$ cat config.mk
export PLATFORM = ihp-sg13g2
export DESIGN_NAME = ddr3_cmd_arb_flat
export DESIGN_NICKNAME = d
export VERILOG_FILES = /design/src/rtl/ddr3_cmd_arb_if.sv /design/src/rtl/ddr3_cmd_arb.sv /design/src/flat_wrapper.sv
export SDC_FILE = /design/constraint.sdc
export NUM_CORES = 1
export LEC_CHECK = 0
export BUFFER_PORTS_ARGS = -buffer_cell sg13g2_buf_4
export CAP_MARGIN = 20
export CORE_ASPECT_RATIO = 1.4
export CORE_MARGIN = 20
export CORE_UTILIZATION = 48
export DETAILED_ROUTE_END_ITERATION = 12
export PLACE_DENSITY = 0.78
export SLEW_MARGIN = 10
export SYNTH_ARGS = -nofsm -noshare
export SYNTH_HDL_FRONTEND = slang
export SYNTH_SLANG_ARGS = --single-unit
$ cat constraint.sdc
create_clock -name clock -period 1.2 [get_ports clock]
set_input_delay 0.06 -clock clock [delete_from_list [all_inputs] [get_ports clock]]
set_output_delay 0.06 -clock clock [all_outputs]
set_load 0.02 [all_outputs]
$ cat src/rtl/ddr3_cmd_arb_if.sv
`default_nettype none
// ============================================================================
//  Module      : ddr3_cmd_arb_if
//  Description : Signal bundle for the DDR3 command arbiter. It carries the
//                config/refresh port, the controller command port and the
//                registered DFI command pins.
//  Revision    : 1.0 - initial release
// ============================================================================
interface ddr3_cmd_arb_if #(
  parameter int DDR_ROW_BITS = 13
);
  // Config / refresh port
  logic                    cfg_req_i;
  logic                    cfg_rdy_o;
  logic                    cfg_run_i;
  logic                    cfg_ref_i;
  logic [2:0]              cfg_cmd_i;
  logic [2:0]              cfg_ba_i;
  logic [DDR_ROW_BITS-1:0] cfg_adr_i;
  logic                    ref_ack_o;

  // Memory-controller command port
  logic                    mem_valid_i;
  logic                    mem_ready_o;
  logic [2:0]              mem_cmd_i;
  logic [2:0]              mem_ba_i;
  logic [DDR_ROW_BITS-1:0] mem_adr_i;

  // DFI command pins
  logic                    dfi_ras_no;
  logic                    dfi_cas_no;
  logic                    dfi_we_no;
  logic [2:0]              dfi_ba_o;
  logic [DDR_ROW_BITS-1:0] dfi_adr_o;

  // Arbiter side
  modport slave (
    input  cfg_req_i, cfg_run_i, cfg_ref_i, cfg_cmd_i, cfg_ba_i, cfg_adr_i,
    input  mem_valid_i, mem_cmd_i, mem_ba_i, mem_adr_i,
    output cfg_rdy_o, ref_ack_o, mem_ready_o,
    output dfi_ras_no, dfi_cas_no, dfi_we_no, dfi_ba_o, dfi_adr_o
  );

  // Upstream sources / pin observer side
  modport master (
    output cfg_req_i, cfg_run_i, cfg_ref_i, cfg_cmd_i, cfg_ba_i, cfg_adr_i,
    output mem_valid_i, mem_cmd_i, mem_ba_i, mem_adr_i,
    input  cfg_rdy_o, ref_ack_o, mem_ready_o,
    input  dfi_ras_no, dfi_cas_no, dfi_we_no, dfi_ba_o, dfi_adr_o
  );
endinterface
`default_nettype wire

$ cat src/rtl/ddr3_cmd_arb.sv
`default_nettype none
// ============================================================================
//  Module      : ddr3_cmd_arb
//  Description : DDR3 command arbiter. Forwards init commands before run,
//                controller commands after run, inserts PRECHARGE-all and
//                REFRESH on request, tracks open banks and enforces the
//                minimum command gaps (tRP, tRFC, tMOD, tZQinit).
//  Revision    : 1.0 - initial release
// ============================================================================
module ddr3_cmd_arb #(
  parameter int DDR_ROW_BITS   = 13,
  parameter int CYCLES_TRP     = 2,
  parameter int CYCLES_TRFC    = 11,
  parameter int CYCLES_TMOD    = 12,
  parameter int CYCLES_TZQINIT = 512
) (
  input  wire logic     clock,
  input  wire logic     reset,
  ddr3_cmd_arb_if.slave bus
);

  localparam int RSB = DDR_ROW_BITS - 1;

  // {RAS#,CAS#,WE#} encodings
  localparam logic [2:0] c_CMD_NOP  = 3'b111;
  localparam logic [2:0] c_CMD_ACT  = 3'b011;
  localparam logic [2:0] c_CMD_RD   = 3'b101;
  localparam logic [2:0] c_CMD_WR   = 3'b100;
  localparam logic [2:0] c_CMD_PRE  = 3'b010;
  localparam logic [2:0] c_CMD_REF  = 3'b001;
  localparam logic [2:0] c_CMD_MRS  = 3'b000;
  localparam logic [2:0] c_CMD_ZQCL = 3'b110;

  // Gap counter wide enough for the longest of the four timing gaps
  localparam int c_GAP_MAX_A = (CYCLES_TRP  > CYCLES_TRFC)    ? CYCLES_TRP  : CYCLES_TRFC;
  localparam int c_GAP_MAX_B = (CYCLES_TMOD > CYCLES_TZQINIT) ? CYCLES_TMOD : CYCLES_TZQINIT;
  localparam int c_GAP_MAX   = (c_GAP_MAX_A > c_GAP_MAX_B)    ? c_GAP_MAX_A : c_GAP_MAX_B;
  localparam int c_GAP_W     = $clog2(c_GAP_MAX + 1);

  typedef enum logic [1:0] {
    ST_INIT = 2'd0,
    ST_IDLE = 2'd1,
    ST_WRP  = 2'd2,
    ST_WRFC = 2'd3
  } state_t;

  state_t             r_state;
  state_t             w_state_nxt;
  logic [c_GAP_W-1:0] r_gap;
  logic [7:0]         r_banks;
  logic [7:0]         w_banks_nxt;
  // Low while in reset and for the first edge after it, so no handshake
  // output can be asserted while reset is held.
  logic               r_live;

  logic               w_gap_zero;
  logic               w_issue;
  logic [2:0]         w_cmd;
  logic [2:0]         w_ba;
  logic [RSB:0]       w_adr;
  logic               w_cfg_rdy;
  logic               w_mem_ready;
  logic               w_ref_ack;

  logic               r_ras_n;
  logic               r_cas_n;
  logic               r_we_n;
  logic [2:0]         r_ba;
  logic [RSB:0]       r_adr;

  assign w_gap_zero = (r_gap == '0);

  // Gap to enforce after a given command has been issued
  function automatic logic [c_GAP_W-1:0] gap_for(input logic [2:0] cmd);
    case (cmd)
      c_CMD_PRE:  gap_for = c_GAP_W'(CYCLES_TRP);
      c_CMD_REF:  gap_for = c_GAP_W'(CYCLES_TRFC);
      c_CMD_MRS:  gap_for = c_GAP_W'(CYCLES_TMOD);
      c_CMD_ZQCL: gap_for = c_GAP_W'(CYCLES_TZQINIT);
      default:    gap_for = '0;
    endcase
  endfunction

  // Next state, command selection, handshakes and open-bank bookkeeping
  always_comb begin
    w_state_nxt = r_state;
    w_banks_nxt = r_banks;
    w_issue     = 1'b0;
    w_cmd       = c_CMD_NOP;
    w_ba        = '0;
    w_adr       = '0;
    w_cfg_rdy   = 1'b0;
    w_mem_ready = 1'b0;
    w_ref_ack   = 1'b0;

    case (r_state)
      ST_INIT: begin
        w_cfg_rdy = r_live && w_gap_zero && !bus.cfg_run_i;
        if (bus.cfg_req_i && w_cfg_rdy) begin
          w_issue = 1'b1;
          w_cmd   = bus.cfg_cmd_i;
          w_ba    = bus.cfg_ba_i;
          w_adr   = bus.cfg_adr_i;
        end
        if (bus.cfg_run_i) begin
          w_state_nxt = ST_IDLE;
        end
      end

      ST_IDLE: begin
        if (!bus.cfg_run_i) begin
          w_state_nxt = ST_INIT;
          w_banks_nxt = '0;
        end else begin
          w_mem_ready = w_gap_zero && !bus.cfg_ref_i;
          if (bus.cfg_ref_i && w_gap_zero) begin
            w_issue = 1'b1;
            if (r_banks != '0) begin
              // Precharge-all first: bank 0, A10 set
              w_cmd       = c_CMD_PRE;
              w_adr[10]   = 1'b1;
              w_banks_nxt = '0;
              w_state_nxt = ST_WRP;
            end else begin
              w_cmd       = c_CMD_REF;
              w_ref_ack   = 1'b1;
              w_state_nxt = ST_WRFC;
            end
          end else if (bus.mem_valid_i && w_mem_ready) begin
            w_issue = 1'b1;
            w_cmd   = bus.mem_cmd_i;
            w_ba    = bus.mem_ba_i;
            w_adr   = bus.mem_adr_i;
            case (bus.mem_cmd_i)
              c_CMD_ACT: w_banks_nxt[bus.mem_ba_i] = 1'b1;
              c_CMD_PRE: begin
                if (bus.mem_adr_i[10]) w_banks_nxt = '0;
                else                   w_banks_nxt[bus.mem_ba_i] = 1'b0;
              end
              c_CMD_RD, c_CMD_WR: begin
                if (bus.mem_adr_i[10]) w_banks_nxt[bus.mem_ba_i] = 1'b0;
              end
              default: ;
            endcase
          end
        end
      end

      ST_WRP: begin
        if (!bus.cfg_run_i) begin
          w_state_nxt = ST_INIT;
          w_banks_nxt = '0;
        end else if (w_gap_zero) begin
          w_issue     = 1'b1;
          w_cmd       = c_CMD_REF;
          w_ref_ack   = 1'b1;
          w_state_nxt = ST_WRFC;
        end
      end

      ST_WRFC: begin
        if (!bus.cfg_run_i) begin
          w_state_nxt = ST_INIT;
          w_banks_nxt = '0;
        end else if (w_gap_zero) begin
          w_state_nxt = ST_IDLE;
        end
      end

      default: w_state_nxt = ST_INIT;
    endcase
  end

  // State, gap counter and open-bank register
  always_ff @(posedge clock or posedge reset) begin
    if (reset) begin
      r_state <= ST_INIT;
      r_gap   <= '0;
      r_banks <= '0;
      r_live  <= 1'b0;
    end else begin
      r_state <= w_state_nxt;
      r_banks <= w_banks_nxt;
      r_live  <= 1'b1;
      if (w_issue)          r_gap <= gap_for(w_cmd);
      else if (!w_gap_zero) r_gap <= r_gap - 1'b1;
    end
  end

  // Registered DFI pins: one-cycle command, NOP otherwise, ba/adr held
  always_ff @(posedge clock or posedge reset) begin
    if (reset) begin
      r_ras_n <= 1'b1;
      r_cas_n <= 1'b1;
      r_we_n  <= 1'b1;
      r_ba    <= '0;
      r_adr   <= '0;
    end else if (w_issue) begin
      {r_ras_n, r_cas_n, r_we_n} <= w_cmd;
      r_ba    <= w_ba;
      r_adr   <= w_adr;
    end else begin
      {r_ras_n, r_cas_n, r_we_n} <= c_CMD_NOP;
    end
  end

  assign bus.cfg_rdy_o   = w_cfg_rdy;
  assign bus.mem_ready_o = w_mem_ready;
  assign bus.ref_ack_o   = w_ref_ack;
  assign bus.dfi_ras_no  = r_ras_n;
  assign bus.dfi_cas_no  = r_cas_n;
  assign bus.dfi_we_no   = r_we_n;
  assign bus.dfi_ba_o    = r_ba;
  assign bus.dfi_adr_o   = r_adr;

endmodule
`default_nettype wire

$ cat src/flat_wrapper.sv
// flat-port wrapper written by rule: the top's interface ports become plain ports
module ddr3_cmd_arb_flat 
#(
  parameter int DDR_ROW_BITS   = 13,
  parameter int CYCLES_TRP     = 2,
  parameter int CYCLES_TRFC    = 11,
  parameter int CYCLES_TMOD    = 12,
  parameter int CYCLES_TZQINIT = 512
)
  (clock, reset, bus_cfg_req_i, bus_cfg_run_i, bus_cfg_ref_i, bus_cfg_cmd_i, bus_cfg_ba_i, bus_cfg_adr_i, bus_mem_valid_i, bus_mem_cmd_i, bus_mem_ba_i, bus_mem_adr_i, bus_cfg_rdy_o, bus_ref_ack_o, bus_mem_ready_o, bus_dfi_ras_no, bus_dfi_cas_no, bus_dfi_we_no, bus_dfi_ba_o, bus_dfi_adr_o);
  ddr3_cmd_arb_if #(.DDR_ROW_BITS(DDR_ROW_BITS)) bus_i ();
  input  wire logic clock;
  input  wire logic reset;
  input wire logic [$bits(bus_i.cfg_req_i)-1:0] bus_cfg_req_i;
  input wire logic [$bits(bus_i.cfg_run_i)-1:0] bus_cfg_run_i;
  input wire logic [$bits(bus_i.cfg_ref_i)-1:0] bus_cfg_ref_i;
  input wire logic [$bits(bus_i.cfg_cmd_i)-1:0] bus_cfg_cmd_i;
  input wire logic [$bits(bus_i.cfg_ba_i)-1:0] bus_cfg_ba_i;
  input wire logic [$bits(bus_i.cfg_adr_i)-1:0] bus_cfg_adr_i;
  input wire logic [$bits(bus_i.mem_valid_i)-1:0] bus_mem_valid_i;
  input wire logic [$bits(bus_i.mem_cmd_i)-1:0] bus_mem_cmd_i;
  input wire logic [$bits(bus_i.mem_ba_i)-1:0] bus_mem_ba_i;
  input wire logic [$bits(bus_i.mem_adr_i)-1:0] bus_mem_adr_i;
  output wire logic [$bits(bus_i.cfg_rdy_o)-1:0] bus_cfg_rdy_o;
  output wire logic [$bits(bus_i.ref_ack_o)-1:0] bus_ref_ack_o;
  output wire logic [$bits(bus_i.mem_ready_o)-1:0] bus_mem_ready_o;
  output wire logic [$bits(bus_i.dfi_ras_no)-1:0] bus_dfi_ras_no;
  output wire logic [$bits(bus_i.dfi_cas_no)-1:0] bus_dfi_cas_no;
  output wire logic [$bits(bus_i.dfi_we_no)-1:0] bus_dfi_we_no;
  output wire logic [$bits(bus_i.dfi_ba_o)-1:0] bus_dfi_ba_o;
  output wire logic [$bits(bus_i.dfi_adr_o)-1:0] bus_dfi_adr_o;
  assign bus_i.cfg_req_i = bus_cfg_req_i;
  assign bus_i.cfg_run_i = bus_cfg_run_i;
  assign bus_i.cfg_ref_i = bus_cfg_ref_i;
  assign bus_i.cfg_cmd_i = bus_cfg_cmd_i;
  assign bus_i.cfg_ba_i = bus_cfg_ba_i;
  assign bus_i.cfg_adr_i = bus_cfg_adr_i;
  assign bus_i.mem_valid_i = bus_mem_valid_i;
  assign bus_i.mem_cmd_i = bus_mem_cmd_i;
  assign bus_i.mem_ba_i = bus_mem_ba_i;
  assign bus_i.mem_adr_i = bus_mem_adr_i;
  assign bus_cfg_rdy_o = bus_i.cfg_rdy_o;
  assign bus_ref_ack_o = bus_i.ref_ack_o;
  assign bus_mem_ready_o = bus_i.mem_ready_o;
  assign bus_dfi_ras_no = bus_i.dfi_ras_no;
  assign bus_dfi_cas_no = bus_i.dfi_cas_no;
  assign bus_dfi_we_no = bus_i.dfi_we_no;
  assign bus_dfi_ba_o = bus_i.dfi_ba_o;
  assign bus_dfi_adr_o = bus_i.dfi_adr_o;
  ddr3_cmd_arb #(.DDR_ROW_BITS(DDR_ROW_BITS), .CYCLES_TRP(CYCLES_TRP), .CYCLES_TRFC(CYCLES_TRFC), .CYCLES_TMOD(CYCLES_TMOD), .CYCLES_TZQINIT(CYCLES_TZQINIT)) u_core (.clock(clock), .reset(reset), .bus(bus_i));
endmodule
$ cat ihp-sg13g2_excerpts/config.mk
# Some lines of ihp-sg13g2/config.mk
# A value set with ?= is a default, which the design's own settings replace.
export DONT_USE_CELLS += \
sg13g2_lgcp_1 \
sg13g2_sighold \
sg13g2_slgcp_1 \
sg13g2_dfrbp_2
export CORE_MARGIN ?= 17.5
export PLACE_DENSITY ?= 0.65
export MIN_ROUTING_LAYER    ?= Metal2
export MAX_ROUTING_LAYER    ?= Metal5
$ cat ihp-sg13g2_excerpts/tech.lef
# Some lines of ihp-sg13g2/lef/sg13g2_tech.lef
LAYER Metal2
  TYPE ROUTING ;
  DIRECTION VERTICAL ;
  PITCH 0.48 ;
  WIDTH 0.20 ;
END Metal2
LAYER Metal3
  TYPE ROUTING ;
  DIRECTION HORIZONTAL ;
  PITCH 0.42 ;
  WIDTH 0.20 ;
END Metal3
LAYER Metal4
  TYPE ROUTING ;
  DIRECTION VERTICAL ;
  PITCH 0.48 ;
  WIDTH 0.20 ;
END Metal4
LAYER Metal5
  TYPE ROUTING ;
  DIRECTION HORIZONTAL ;
  PITCH 0.42 ;
  WIDTH 0.20 ;
END Metal5
# Some lines of ihp-sg13g2/lef/sg13g2_stdcell.lef
SITE CoreSite
  CLASS CORE ;
  SIZE 0.48 BY 3.78 ;
END CoreSite
$ cat ihp-sg13g2_excerpts/setRC.tcl
# Some lines of ihp-sg13g2/setRC.tcl
# kohm/um and pF/um, for estimates until the routed wires are extracted.
set_layer_rc -layer Metal2 -resistance 2.53519E-03 -capacitance 1.69121E-04
set_layer_rc -layer Metal3 -resistance 1.54329E-03 -capacitance 1.82832E-04
set_layer_rc -layer Metal4 -resistance 6.31424E-04 -capacitance 1.66454E-04
set_layer_rc -layer Metal5 -resistance 6.84051E-04 -capacitance 8.57431E-05
set_wire_rc -signal -resistance 2.07259E-03 -capacitance 1.73072E-04
set_wire_rc -clock -resistance 2.48603E-03 -capacitance 1.44812E-04
$ cat ihp-sg13g2_excerpts/cells.lib
/* Parts of the Liberty data used for synthesis and timing (excerpt, values as in the source). It
   holds, for a selection of cell families, the type with the most instances after synthesis (run
   1). It also covers part of the worst setup path after synthesis (run 1). Some of that path's arcs
   have their delay table, in full. Everything else is left out. */
/* ihp-sg13g2/lib/sg13g2_stdcell_typ_1p20V_25C.lib */
library (sg13g2_stdcell_typ_1p20V_25C) {
  delay_model : table_lookup;
  capacitive_load_unit (1,pf);
  leakage_power_unit : "1pW";
  time_unit : "1ns";
  voltage_unit : "1V";
  nom_temperature : 25;
  nom_voltage : 1.2;
  operating_conditions (sg13g2_stdcell_typ_1p20V_25C) {
    process : 1;
    temperature : 25;
    voltage : 1.2;
  }
  lu_table_template (TIMING_DELAY_7x7ds1) {
    variable_1 : input_net_transition;
    variable_2 : total_output_net_capacitance;
  }
  cell (sg13g2_a22oi_1) {
    area : 10.8486;
    cell_leakage_power : 138.865;
    pin (Y) {
      direction : "output";
      function : "!((A1*A2)+(B1*B2))";
    }
    pin (A1) {
      direction : "input";
      capacitance : 0.00310361;
    }
    pin (A2) {
      direction : "input";
      capacitance : 0.00309569;
    }
    pin (B1) {
      direction : "input";
      capacitance : 0.00303787;
    }
    pin (B2) {
      direction : "input";
      capacitance : 0.00301539;
    }
  }
  cell (sg13g2_and3_1) {
    area : 12.7008;
    pin (X) {
      direction : "output";
      function : "(A*B*C)";
      timing () {
        related_pin : "A";
        timing_sense : positive_unate;
        timing_type : combinational;
        cell_rise (TIMING_DELAY_7x7ds1) {
          index_1 ("0.0186, 0.0966, 0.174, 0.3294, 0.6408, 1.263, 2.5074");
          index_2 ("0.001, 0.0234, 0.039, 0.0648, 0.108, 0.18, 0.3");
          values ( \
            "0.0899004, 0.165508, 0.209471, 0.281288, 0.400776, 0.599982, 0.93139", \
            "0.1217, 0.197818, 0.242069, 0.313883, 0.43344, 0.632438, 0.963896", \
            "0.144849, 0.222502, 0.266775, 0.338806, 0.458543, 0.657591, 0.989024", \
            "0.178454, 0.258423, 0.302779, 0.374426, 0.494357, 0.693771, 1.02473", \
            "0.226037, 0.313478, 0.357944, 0.429448, 0.548757, 0.747438, 1.07902", \
            "0.290366, 0.391842, 0.437284, 0.509197, 0.628273, 0.826591, 1.15729", \
            "0.379862, 0.503933, 0.553789, 0.627627, 0.746553, 0.945485, 1.27672" \
          );
        }
      }
    }
    pin (A) {
      direction : "input";
      capacitance : 0.00253572;
    }
    pin (B) {
      direction : "input";
      capacitance : 0.00251441;
    }
    pin (C) {
      direction : "input";
      capacitance : 0.00252248;
    }
  }
  cell (sg13g2_buf_8) {
    area : 23.5872;
    pin (X) {
      direction : "output";
      function : "A";
      timing () {
        related_pin : "A";
        timing_sense : positive_unate;
        timing_type : combinational;
        cell_rise (TIMING_DELAY_7x7ds1) {
          index_1 ("0.0186, 0.0966, 0.174, 0.3294, 0.6408, 1.263, 2.5074");
          index_2 ("0.001, 0.1872, 0.312, 0.5184, 0.864, 1.44, 2.4");
          values ( \
            "0.0558704, 0.128711, 0.172578, 0.244419, 0.365035, 0.565099, 0.898737", \
            "0.0936785, 0.167695, 0.211413, 0.283443, 0.403843, 0.604508, 0.938082", \
            "0.118276, 0.194256, 0.23788, 0.309986, 0.430223, 0.630608, 0.964049", \
            "0.153844, 0.234287, 0.277558, 0.348997, 0.468887, 0.668695, 1.00243", \
            "0.202884, 0.292883, 0.335451, 0.406911, 0.526009, 0.725633, 1.05896", \
            "0.269509, 0.377137, 0.419155, 0.489546, 0.608051, 0.806617, 1.13888", \
            "0.359444, 0.487487, 0.536873, 0.606497, 0.725066, 0.923544, 1.25452" \
          );
        }
      }
    }
    pin (A) {
      direction : "input";
      capacitance : 0.00856578;
    }
  }
  cell (sg13g2_dfrbpq_1) {
    area : 48.9888;
    cell_leakage_power : 510.516;
    pin (Q) {
      direction : "output";
      function : "IQ";
    }
    pin (CLK) {
      direction : "input";
      capacitance : 0.00276968;
    }
    pin (D) {
      direction : "input";
      capacitance : 0.00141962;
    }
    pin (RESET_B) {
      direction : "input";
      capacitance : 0.00508666;
    }
    ff (IQ,IQN) {
      clear : "RESET_B'";
      clocked_on : "CLK";
      next_state : "D";
    }
  }
  cell (sg13g2_nand2_1) {
    area : 7.2576;
    cell_leakage_power : 81.2456;
    pin (Y) {
      direction : "output";
      function : "!(A*B)";
    }
    pin (A) {
      direction : "input";
      capacitance : 0.00288593;
    }
    pin (B) {
      direction : "input";
      capacitance : 0.00297812;
    }
  }
  cell (sg13g2_nor2_1) {
    area : 7.2576;
    cell_leakage_power : 82.9235;
    pin (Y) {
      direction : "output";
      function : "!(A+B)";
    }
    pin (A) {
      direction : "input";
      capacitance : 0.00304068;
    }
    pin (B) {
      direction : "input";
      capacitance : 0.00291906;
    }
  }
  cell (sg13g2_o21ai_1) {
    area : 9.072;
    cell_leakage_power : 126.64;
    pin (Y) {
      direction : "output";
      function : "!((A1+A2)*B1)";
      timing () {
        related_pin : "A2";
        timing_sense : negative_unate;
        timing_type : combinational;
        cell_rise (TIMING_DELAY_7x7ds1) {
          index_1 ("0.0186, 0.0966, 0.174, 0.3294, 0.6408, 1.263, 2.5074");
          index_2 ("0.001, 0.0234, 0.039, 0.0648, 0.108, 0.18, 0.3");
          values ( \
            "0.0584838, 0.216364, 0.323736, 0.501108, 0.797254, 1.29094, 2.11355", \
            "0.0878974, 0.251992, 0.359716, 0.537206, 0.834034, 1.32767, 2.1505", \
            "0.108542, 0.286795, 0.394957, 0.572486, 0.869307, 1.3633, 2.186", \
            "0.138326, 0.351492, 0.466028, 0.646014, 0.942668, 1.43697, 2.25916", \
            "0.182284, 0.454787, 0.590403, 0.787454, 1.09313, 1.58775, 2.4096", \
            "0.246029, 0.602823, 0.773941, 1.01491, 1.36082, 1.8818, 2.7062", \
            "0.341258, 0.812032, 1.03885, 1.34698, 1.78162, 2.39048, 3.28783" \
          );
        }
      }
    }
    pin (A1) {
      direction : "input";
      capacitance : 0.00337155;
    }
    pin (A2) {
      direction : "input";
      capacitance : 0.0033406;
    }
    pin (B1) {
      direction : "input";
      capacitance : 0.00320963;
    }
  }
}
[Cells and area after synthesis (run 1), for the excerpt's cell types]
Cells by type
  dfrbpq_1: number 40, area of all instances 1959.6 µm²
  o21ai_1: number 39, area of all instances 353.8 µm²
  nand2_1: number 39, area of all instances 283.0 µm²
  a22oi_1: number 17, area of all instances 184.4 µm²
  nor2_1: number 10, area of all instances 72.6 µm²
  buf_8: number 3, area of all instances 70.8 µm²
  and3_1: number 2, area of all instances 25.4 µm²
  types not in the excerpt (25): number 96, area of all instances 978.0 µm²
  all cells: number 246, area of all instances 3927.5 µm²

[Cell delays on the worst setup path before layout (run 1)]
OpenSTA, ideal clock, no wires.
Launch
  path type: reg2reg
  launch clock arrival: 0.0000 ns
Arc by arc
  dfrbpq_1: pins CLK to Q, edge in and out rise to fall, input transition 0.0000 ns, load capacitance 0.0194 pF, cell delay 0.1903 ns, output arrival 0.1903 ns
  or4_1: pins A to X, edge in and out fall to fall, input transition 0.0672 ns, load capacitance 0.0176 pF, cell delay 0.2671 ns, output arrival 0.4574 ns
  nor3_2: pins A to Y, edge in and out fall to rise, input transition 0.0886 ns, load capacitance 0.0294 pF, cell delay 0.2203 ns, output arrival 0.6777 ns
  and3_1: pins A to X, edge in and out rise to rise, input transition 0.2184 ns, load capacitance 0.0087 pF, cell delay 0.1814 ns, output arrival 0.8591 ns
  buf_8: pins A to X, edge in and out rise to rise, input transition 0.0586 ns, load capacitance 0.0240 pF, cell delay 0.0843 ns, output arrival 0.9435 ns
  a21oi_1: pins A2 to Y, edge in and out rise to fall, input transition 0.0273 ns, load capacitance 0.0032 pF, cell delay 0.0561 ns, output arrival 0.9996 ns
  o21ai_1: pins A2 to Y, edge in and out fall to rise, input transition 0.0483 ns, load capacitance 0.0033 pF, cell delay 0.0861 ns, output arrival 1.0857 ns
  o21ai_1: pins B1 to Y, edge in and out rise to fall, input transition 0.0735 ns, load capacitance 0.0014 pF, cell delay 0.0472 ns, output arrival 1.1329 ns
End of the path
  arrival time: 1.1329 ns
  required time: 1.0771 ns
  slack: -0.0558 ns

==> run_results.csv, run 1 <==
group,metric,value,unit
power_and_ir_drop,powerDensity,437,mW/mm2
global_routing,gr-usage-all-layers,8.45,%
die,core-area,0.00774,mm2
setup_path,critical_path_buf_inv_count,3,
route,totalWireLength,11300,um
yosys,synth_nets,290,
die,start_util,50.8,%
cells_and_area,syn2layout_area_growth,55.8,%
setup_path,slowest_stage,"dfrbpq_2",
setup_path,path_max_fanout,4,
clock_network,cts_htree_levels,3,
global_routing,grt_max_degree,9,
cells_and_area,finish.utilization,79.0,%
yosys,seq_area_frac_synth,49.9,%
yosys,syn_area_per_cell,16.0,um2
yosys,synth-seq-cells,40,
route,drt-metal2-wl,6590,um
clock_network,tritoncts,"built",
cells_and_area,nets,456,
timing,skew,11.1,ps
clock_network,clockBufferDepth,2,
die,die_y,147,um
timing,setup_viol,37,
cells_and_area,final_cell_area,0.00612,mm2
yosys,synth_top_area_share,49.9,%
timing,tns,-4110,ps
die,die_w,116,um
route,dr.pass1.iters,4,
power_and_ir_drop,ir_worst_vdd,0.0103,V
route,wl_per_cell,27.1,um
timing,finalMaxSlewViolations,0,
timing,hold-worst-slack,13.3,ps
timing,max_freq,730,MHz
placement,postPlaceCellArea,0.00526,mm2
global_routing,grt_pass1_wl,15900,um
route,ant_nets,0,
yosys,synth_cell_types,32,
global_routing,grt_pass1_vias,2410,
route,wl_metal3,3770,um
route,wl_metal4,940,um
timing,drv_fanout,0,
clock_network,root_buffer,"buf_4",
timing,slew_headroom,85.3,%
setup_path,critPathRequiredTime,1300,ps
global_routing,grt_overflow,0,
die,floorplan.tapcells,0,
die,ioPinCount,66,
status,outcome,"complete, but fails checks",
die,fp.dieArea,0.0171,mm2
setup_path,critPathLaunchType,"flip-flop",
yosys,syn_area,0.00393,mm2
setup_path,slowest_delay,200,ps
timing,worstMarginPinSlew,367,ps
placement,gp_congestion,0.513,
route,drc_errors,0,
timing,hold_violations,0,
yosys,synthTopCellsByArea,"dfrbpq_1 50%, o21ai_1 9.0%, nand2_1 7.2%",
placement,dp.cells,364,
job,max-cap-violations,0,
cells_and_area,instances_no_fill,417,
die,rows,27,
route,via_per_inst,6.08,
cells_and_area,n_antenna_cell,0,
timing,fin_ws,-169,ps
setup_path,critical_path_class,"flip-flop to flip-flop",
clock_network,cts.sinks,40,
global_routing,antenna_found_initial,0,
clock_network,clock_latency,240,ps
clock_network,cts.clk_slew.worst_paths,50,ps
timing,rsz0062_at_grt,"true",
route,routed-via-count,2536,
yosys,postSynthCellCount,246,
setup_path,worstSetupEndpointType,"flip-flop",
placement,port_buffers,65,
timing,min_period_over_period,114,%
placement,dp_hpwl,7550,um
status,violations,"negative setup slack",
setup_path,cp_cell_sequence,"nor4_2, nand3_1, buf_2, buf_1, a21o_2, buf_1, a22oi_1, nand3_1",
clock_network,cts_buffers,9,
worst_hold_path,hold_path.class,"input port to flip-flop",
route,dr.first_iter.drc_count,251,
yosys,ys_warn_count,1,
setup_path,cpLargestDelayFamily,"simple AND/OR/NAND/NOR gates",
yosys,synth_top_cell_by_area,"dfrbpq_1",
power_and_ir_drop,cellLeakagePower,0.158,uW
setup_path,cp.arrival,1470,ps
cells_and_area,final_layout_size_suffix_gt1_share,30.7,%
timing,final.min_clock_period,1370,ps
worst reg2reg max path, stage by stage, from the launching register on:
cell and delay [ps]:
dfrbpq_2 200, nor4_2 190, nand3_1 190, buf_2 140, buf_1 80, a21o_2 170
buf_1 80, a22oi_1 80, nand3_1 120
final timing paths:
check,startpoint,endpoint,slack [ps],cells past startpoint
max in group asynchronous,reset,u_core.r_gap[3]$_DFFE_PP0P_,670,4
min in group asynchronous,reset,u_core.r_gap[0]$_DFFE_PP0P_,190,2
min reg2reg,u_core.r_gap[5]$_DFFE_PP0P_,u_core.r_gap[5]$_DFFE_PP0P_,300,1
min,bus_mem_ba_i[2],u_core.bus.dfi_ba_o[2]$_DFFE_PP0P_,10,3
max,u_core.r_gap[8]$_DFFE_PP0P_,u_core.bus.dfi_adr_o[10]$_DFFE_PP0P_,-170,8
max reg2reg,u_core.r_gap[8]$_DFFE_PP0P_,u_core.bus.dfi_adr_o[10]$_DFFE_PP0P_,-170,8
repair_timing:
| item | in CTS | in global routing |
|---|---|---|
| cloned | 0 | 0 |
| hold buffers | 15 | 0 |
| hold endpoints to repair | 15 | 0 |
| pin swaps | 19 | 17 |
| resized for setup | 18 | 25 |
| endpoints found under the setup margin | 21 | 38 |
| setup buffers | 19 | 6 |
layer usage:
metal	share of wire (%)	GRT usage (%)
Metal5	0.018	0
Metal4	8.3	0.393
Metal3	33	10.4
Metal2	58	25.1
cells by family (layout without fill, tap and decap cells):
logic type      after synthesis  in the layout  synth area share [%]
simple gates                105            105                  24.5
compound gates               76             76                  18.9
flops                        40             40                  49.9
buf+inv                      20            191                  4.94
xor+xnor                      3              3                  1.11
other cells                   1              1                 0.185
mux                           1              1                 0.462
power by group:
group / internal [uW] / total (uW) / switching [uW]
Combinational: 131 / 229 / 97.6
Clock: 341 / 674 / 334
Sequential: 1770 / 1770 / 1.23
registers in the layout, indices dropped and copies added (netlist names):
register	cells
u_core.bus.dfi_adr_o	13
u_core.r_gap	10
u_core.r_banks	8
u_core.bus.dfi_ba_o	3
u_core.r_state	2
u_core.bus.dfi_cas_no	1
u_core.bus.dfi_ras_no	1
u_core.bus.dfi_we_no	1
u_core.r_live	1
cell usage in the layout (no fill, tap or decap), drive strengths merged:
| cell type | n |
|---|---|
| buf | 167 |
| dfrbpq | 40 |
| o21ai | 39 |
| nand2 | 39 |
| a22oi | 17 |
| dlygate4sd3 | 15 |
| a21oi | 14 |
| nand2b | 12 |
| nor2 | 10 |
| inv | 9 |
| nor3 | 9 |
| nor4 | 7 |
| nand3 | 5 |
| a21o | 5 |
| and2 | 5 |
| or2 | 5 |
| nor2b | 4 |
| xor2 | 3 |
| nand3b | 2 |
| nand4 | 2 |
| or4 | 2 |
| and3 | 2 |
| a221oi | 1 |
| or3 | 1 |
| mux2 | 1 |
| tiehi | 1 |
per-stage QoR:
step	worst slack [ps]	total power [uW]
floorplan	-39.6	1870
global placement	-74.3	1970
detailed placement	-67.1	1980
CTS	-105	2660
global route	-232	2750
finish	-169	2680
cell usage after synthesis:
cell,count
a221oi_1,1
nand4_1,2
nand2b_1,12
or2_2,2
buf_4,1
mux2_1,1
tiehi,1
nor3_2,2
and3_1,2
or3_1,1
a21o_1,5
o21ai_1,39
xor2_1,3
nor2b_1,4
nor3_1,7
nand3b_1,2
nand2_1,39
and2_1,5
a21oi_1,14
or2_1,3
dfrbpq_1,40
nand3_1,5
nor4_1,4
buf_8,3
or4_1,1
nor2_1,10
buf_1,2
a22oi_1,17
nor4_2,3
buf_2,5
or4_2,1
inv_1,9
final cells by class:
cell class | count | area [um2]
clock buffers | 16 | 181
flip-flops and latches | 40 | 1970
inverters | 9 | 49.0
tie cells | 1 | 7.26
multi-input cells | 185 | 1860
repair buffers | 166 | 2050
fillers | 318 | 1620
(Power assumes the default switching activity.)
==> inputs of run 2 (changes only) <==
--- a/config.mk
+++ b/config.mk
@@ -5,7 +5,7 @@
 export SDC_FILE = /design/constraint.sdc
 export NUM_CORES = 1
 export LEC_CHECK = 0
-export BUFFER_PORTS_ARGS = -buffer_cell sg13g2_buf_4
+export BUFFER_PORTS_ARGS = -buffer_cell sg13g2_buf_2
 export CAP_MARGIN = 20
 export CORE_ASPECT_RATIO = 1.4
 export CORE_MARGIN = 20
==> run 2 against run 1 <==
The run still ends with negative setup slack unresolved. Combinational power down 20%. First-iteration DRC count shrank 12%. Wire length shrank 8.3%. Count of clock-buffer cells in the layout unchanged. Global-route usage shrank 0.072 points. Critical path depth stayed put. Non-clock buffer count is 2 lower. Worst setup slack got worse by 18 ps. Via count decreased by 2.3%. Clock power shrank 4.2%. Worst hold slack gained 4.6 ps. Critical path type unchanged. Largest power group unchanged.
==> run_results.csv, run 2 (same netlist as run 1, synthesis figures left out) <==
group,metric,value,unit
status,outcome,"complete, but fails checks",
status,violations,"negative setup slack",
setup_path,reg2reg_depth,8,
die,start_util,50.8,%
setup_path,slowest_stage,"or4_2",
die,die_w,116,um
setup_path,critical_path_class,"flip-flop to flip-flop",
clock_network,clock_latency,230,ps
power_and_ir_drop,total_power,2600,uW
cells_and_area,nets,454,
setup_path,critPathLaunchType,"flip-flop",
route,totalWireLength,10400,um
clock_network,cts.sinks,40,
timing,fin_ws,-187,ps
global_routing,grt_pass1_vias,2323,
clock_network,cts.clk_slew.worst_paths,50,ps
setup_path,critical_path_buf_inv_count,2,
cells_and_area,seq_area,0.00197,mm2
setup_path,cp.arrival,1490,ps
die,fp.dieArea,0.0171,mm2
setup_path,cp_cell_sequence,"or4_2, buf_1, nor4_2, o21ai_1, o21ai_1, buf_1, and2_1, nor4_2",
power_and_ir_drop,ir_worst_vdd,0.0142,V
placement,gp_congestion,0.515,
power_and_ir_drop,cellLeakagePower,0.171,uW
timing,final.min_clock_period,1390,ps
setup_path,critPathRequiredTime,1300,ps
clock_network,clockBufferDepth,2,
route,wl_metal3,3590,um
clock_network,root_buffer,"buf_4",
placement,port_buffers,65,
route,via_per_inst,5.97,
cells_and_area,final_layout_size_suffix_gt1_share,33.3,%
cells_and_area,multiInputGateArea,0.00189,mm2
route,ant_nets,0,
clock_network,cts_htree_levels,3,
placement,dp_hpwl,7550,um
timing,setup_viol,32,
timing,worstMarginPinSlew,378,ps
route,drc_errors,0,
global_routing,antenna_found_initial,0,
setup_path,path_max_fanout,6,
setup_path,worstSetupEndpointType,"flip-flop",
global_routing,grt_max_degree,9,
setup_path,path_depth,8,
die,ioPinCount,66,
cells_and_area,largest_register_ffs,13,
global_routing,grt_pass1_wl,15400,um
timing,hold_violations,0,
timing,skew,7.38,ps
placement,postPlaceCellArea,0.00489,mm2
timing,min_period_over_period,116,%
worst_hold_path,holdPathStages,3,
die,floorplan.tapcells,0,
die,rows,27,
route,dr.pass1.iters,4,
route,dr.first_iter.drc_count,221,
route,routed-via-count,2477,
timing,rsz0062_at_grt,"true",
cells_and_area,final_cell_area,0.00573,mm2
timing,max_freq,721,MHz
clock_network,tritoncts,"built",
global_routing,gr-usage-all-layers,8.38,%
die,core-area,0.00774,mm2
global_routing,grt_overflow,0,
route,wl_per_cell,25.0,um
cells_and_area,n_antenna_cell,0,
setup_path,cpLargestDelayFamily,"simple AND/OR/NAND/NOR gates",
clock_network,cts_buffers,9,
setup_path,slowest_delay,250,ps
cells_and_area,syn2layout_area_growth,45.9,%
timing,tns,-3520,ps
route,drt-metal2-wl,5810,um
route,wl_metal4,964,um
cells_and_area,finish.utilization,74.0,%
cells_and_area,final_cell_mix,"78 x buf_2, 69 x buf_1, 39 x o21ai_1, 36 x nand2_1, 35 x dfrbpq_1",
timing,hold-worst-slack,17.9,ps
job,max-cap-violations,0,
timing,drv_fanout,0,
timing,slew_headroom,84.9,%
die,die_y,147,um
cells_and_area,fill_cells,341,
timing,finalMaxSlewViolations,0,
cells_and_area,final_common_cell,"buf_2",
worst_hold_path,hold_path.class,"input port to flip-flop",
power_and_ir_drop,powerDensity,454,mW/mm2
==> run 2: final timing paths <==
kind,startpoint,end,slack [ps]
min in group asynchronous,reset,u_core.r_banks[2]$_DFFE_PP0P_,150
worst min-delay path,bus_mem_adr_i[2],u_core.bus.dfi_adr_o[2]$_DFFE_PP0P_,20
worst max register to register,u_core.r_gap[8]$_DFFE_PP0P_,u_core.r_gap[1]$_DFFE_PP0P_,-190
worst min register to register,u_core.r_gap[5]$_DFFE_PP0P_,u_core.r_gap[5]$_DFFE_PP0P_,320
worst max-delay path,u_core.r_gap[8]$_DFFE_PP0P_,u_core.r_gap[1]$_DFFE_PP0P_,-190
max in group asynchronous,reset,u_core.bus.dfi_we_no$_DFF_PP1_,680
==> run 2: repair_timing <==
item | CTS | global route
gates resized for setup | 34 | 20
hold buffers | 10 | 0
endpoints found under the setup margin | 31 | 36
endpoints found under the hold margin | 10 | 0
pin swaps | 25 | 30
setup buffers | 19 | 8
==> run 2: worst min-delay path, cell delays in order <==
cell	delay, ps
buf_2	60
nand2_2	30
nand2_1	50
==> run 2: routing by layer <==
layer   global-route usage, %  vias up  part of all wire, %
Metal5                      0        -                 0.11
Metal2                   25.4     1107                   56
Metal4                  0.365        2                  9.3
Metal3                   9.97      131                   35
Metal1                      -     1237                    -
==> run 2: final cells by class <==
type,count,share of cell area [%]
flip-flops and latches,40,34.4
inverters,9,0.855
multi-input cells,185,33.0
tie cells,1,0.127
clock buffers,16,3.17
repair buffers,164,28.5
==> run 2: metrics by stage <==
stage	setup WS, ps	instances
2_1_floorplan	-39.6	246
3_3_place_gp	-32.9	365
3_5_place_dp	-90.6	365
4_1_cts	-109	409
5_1_grt	-287	415
6_report	-187	415
==> run 2: report_power, final <==
group          internal, uW  switching [uW]
clock network           340             306
registers              1770            1.41
logic                  89.5            93.1
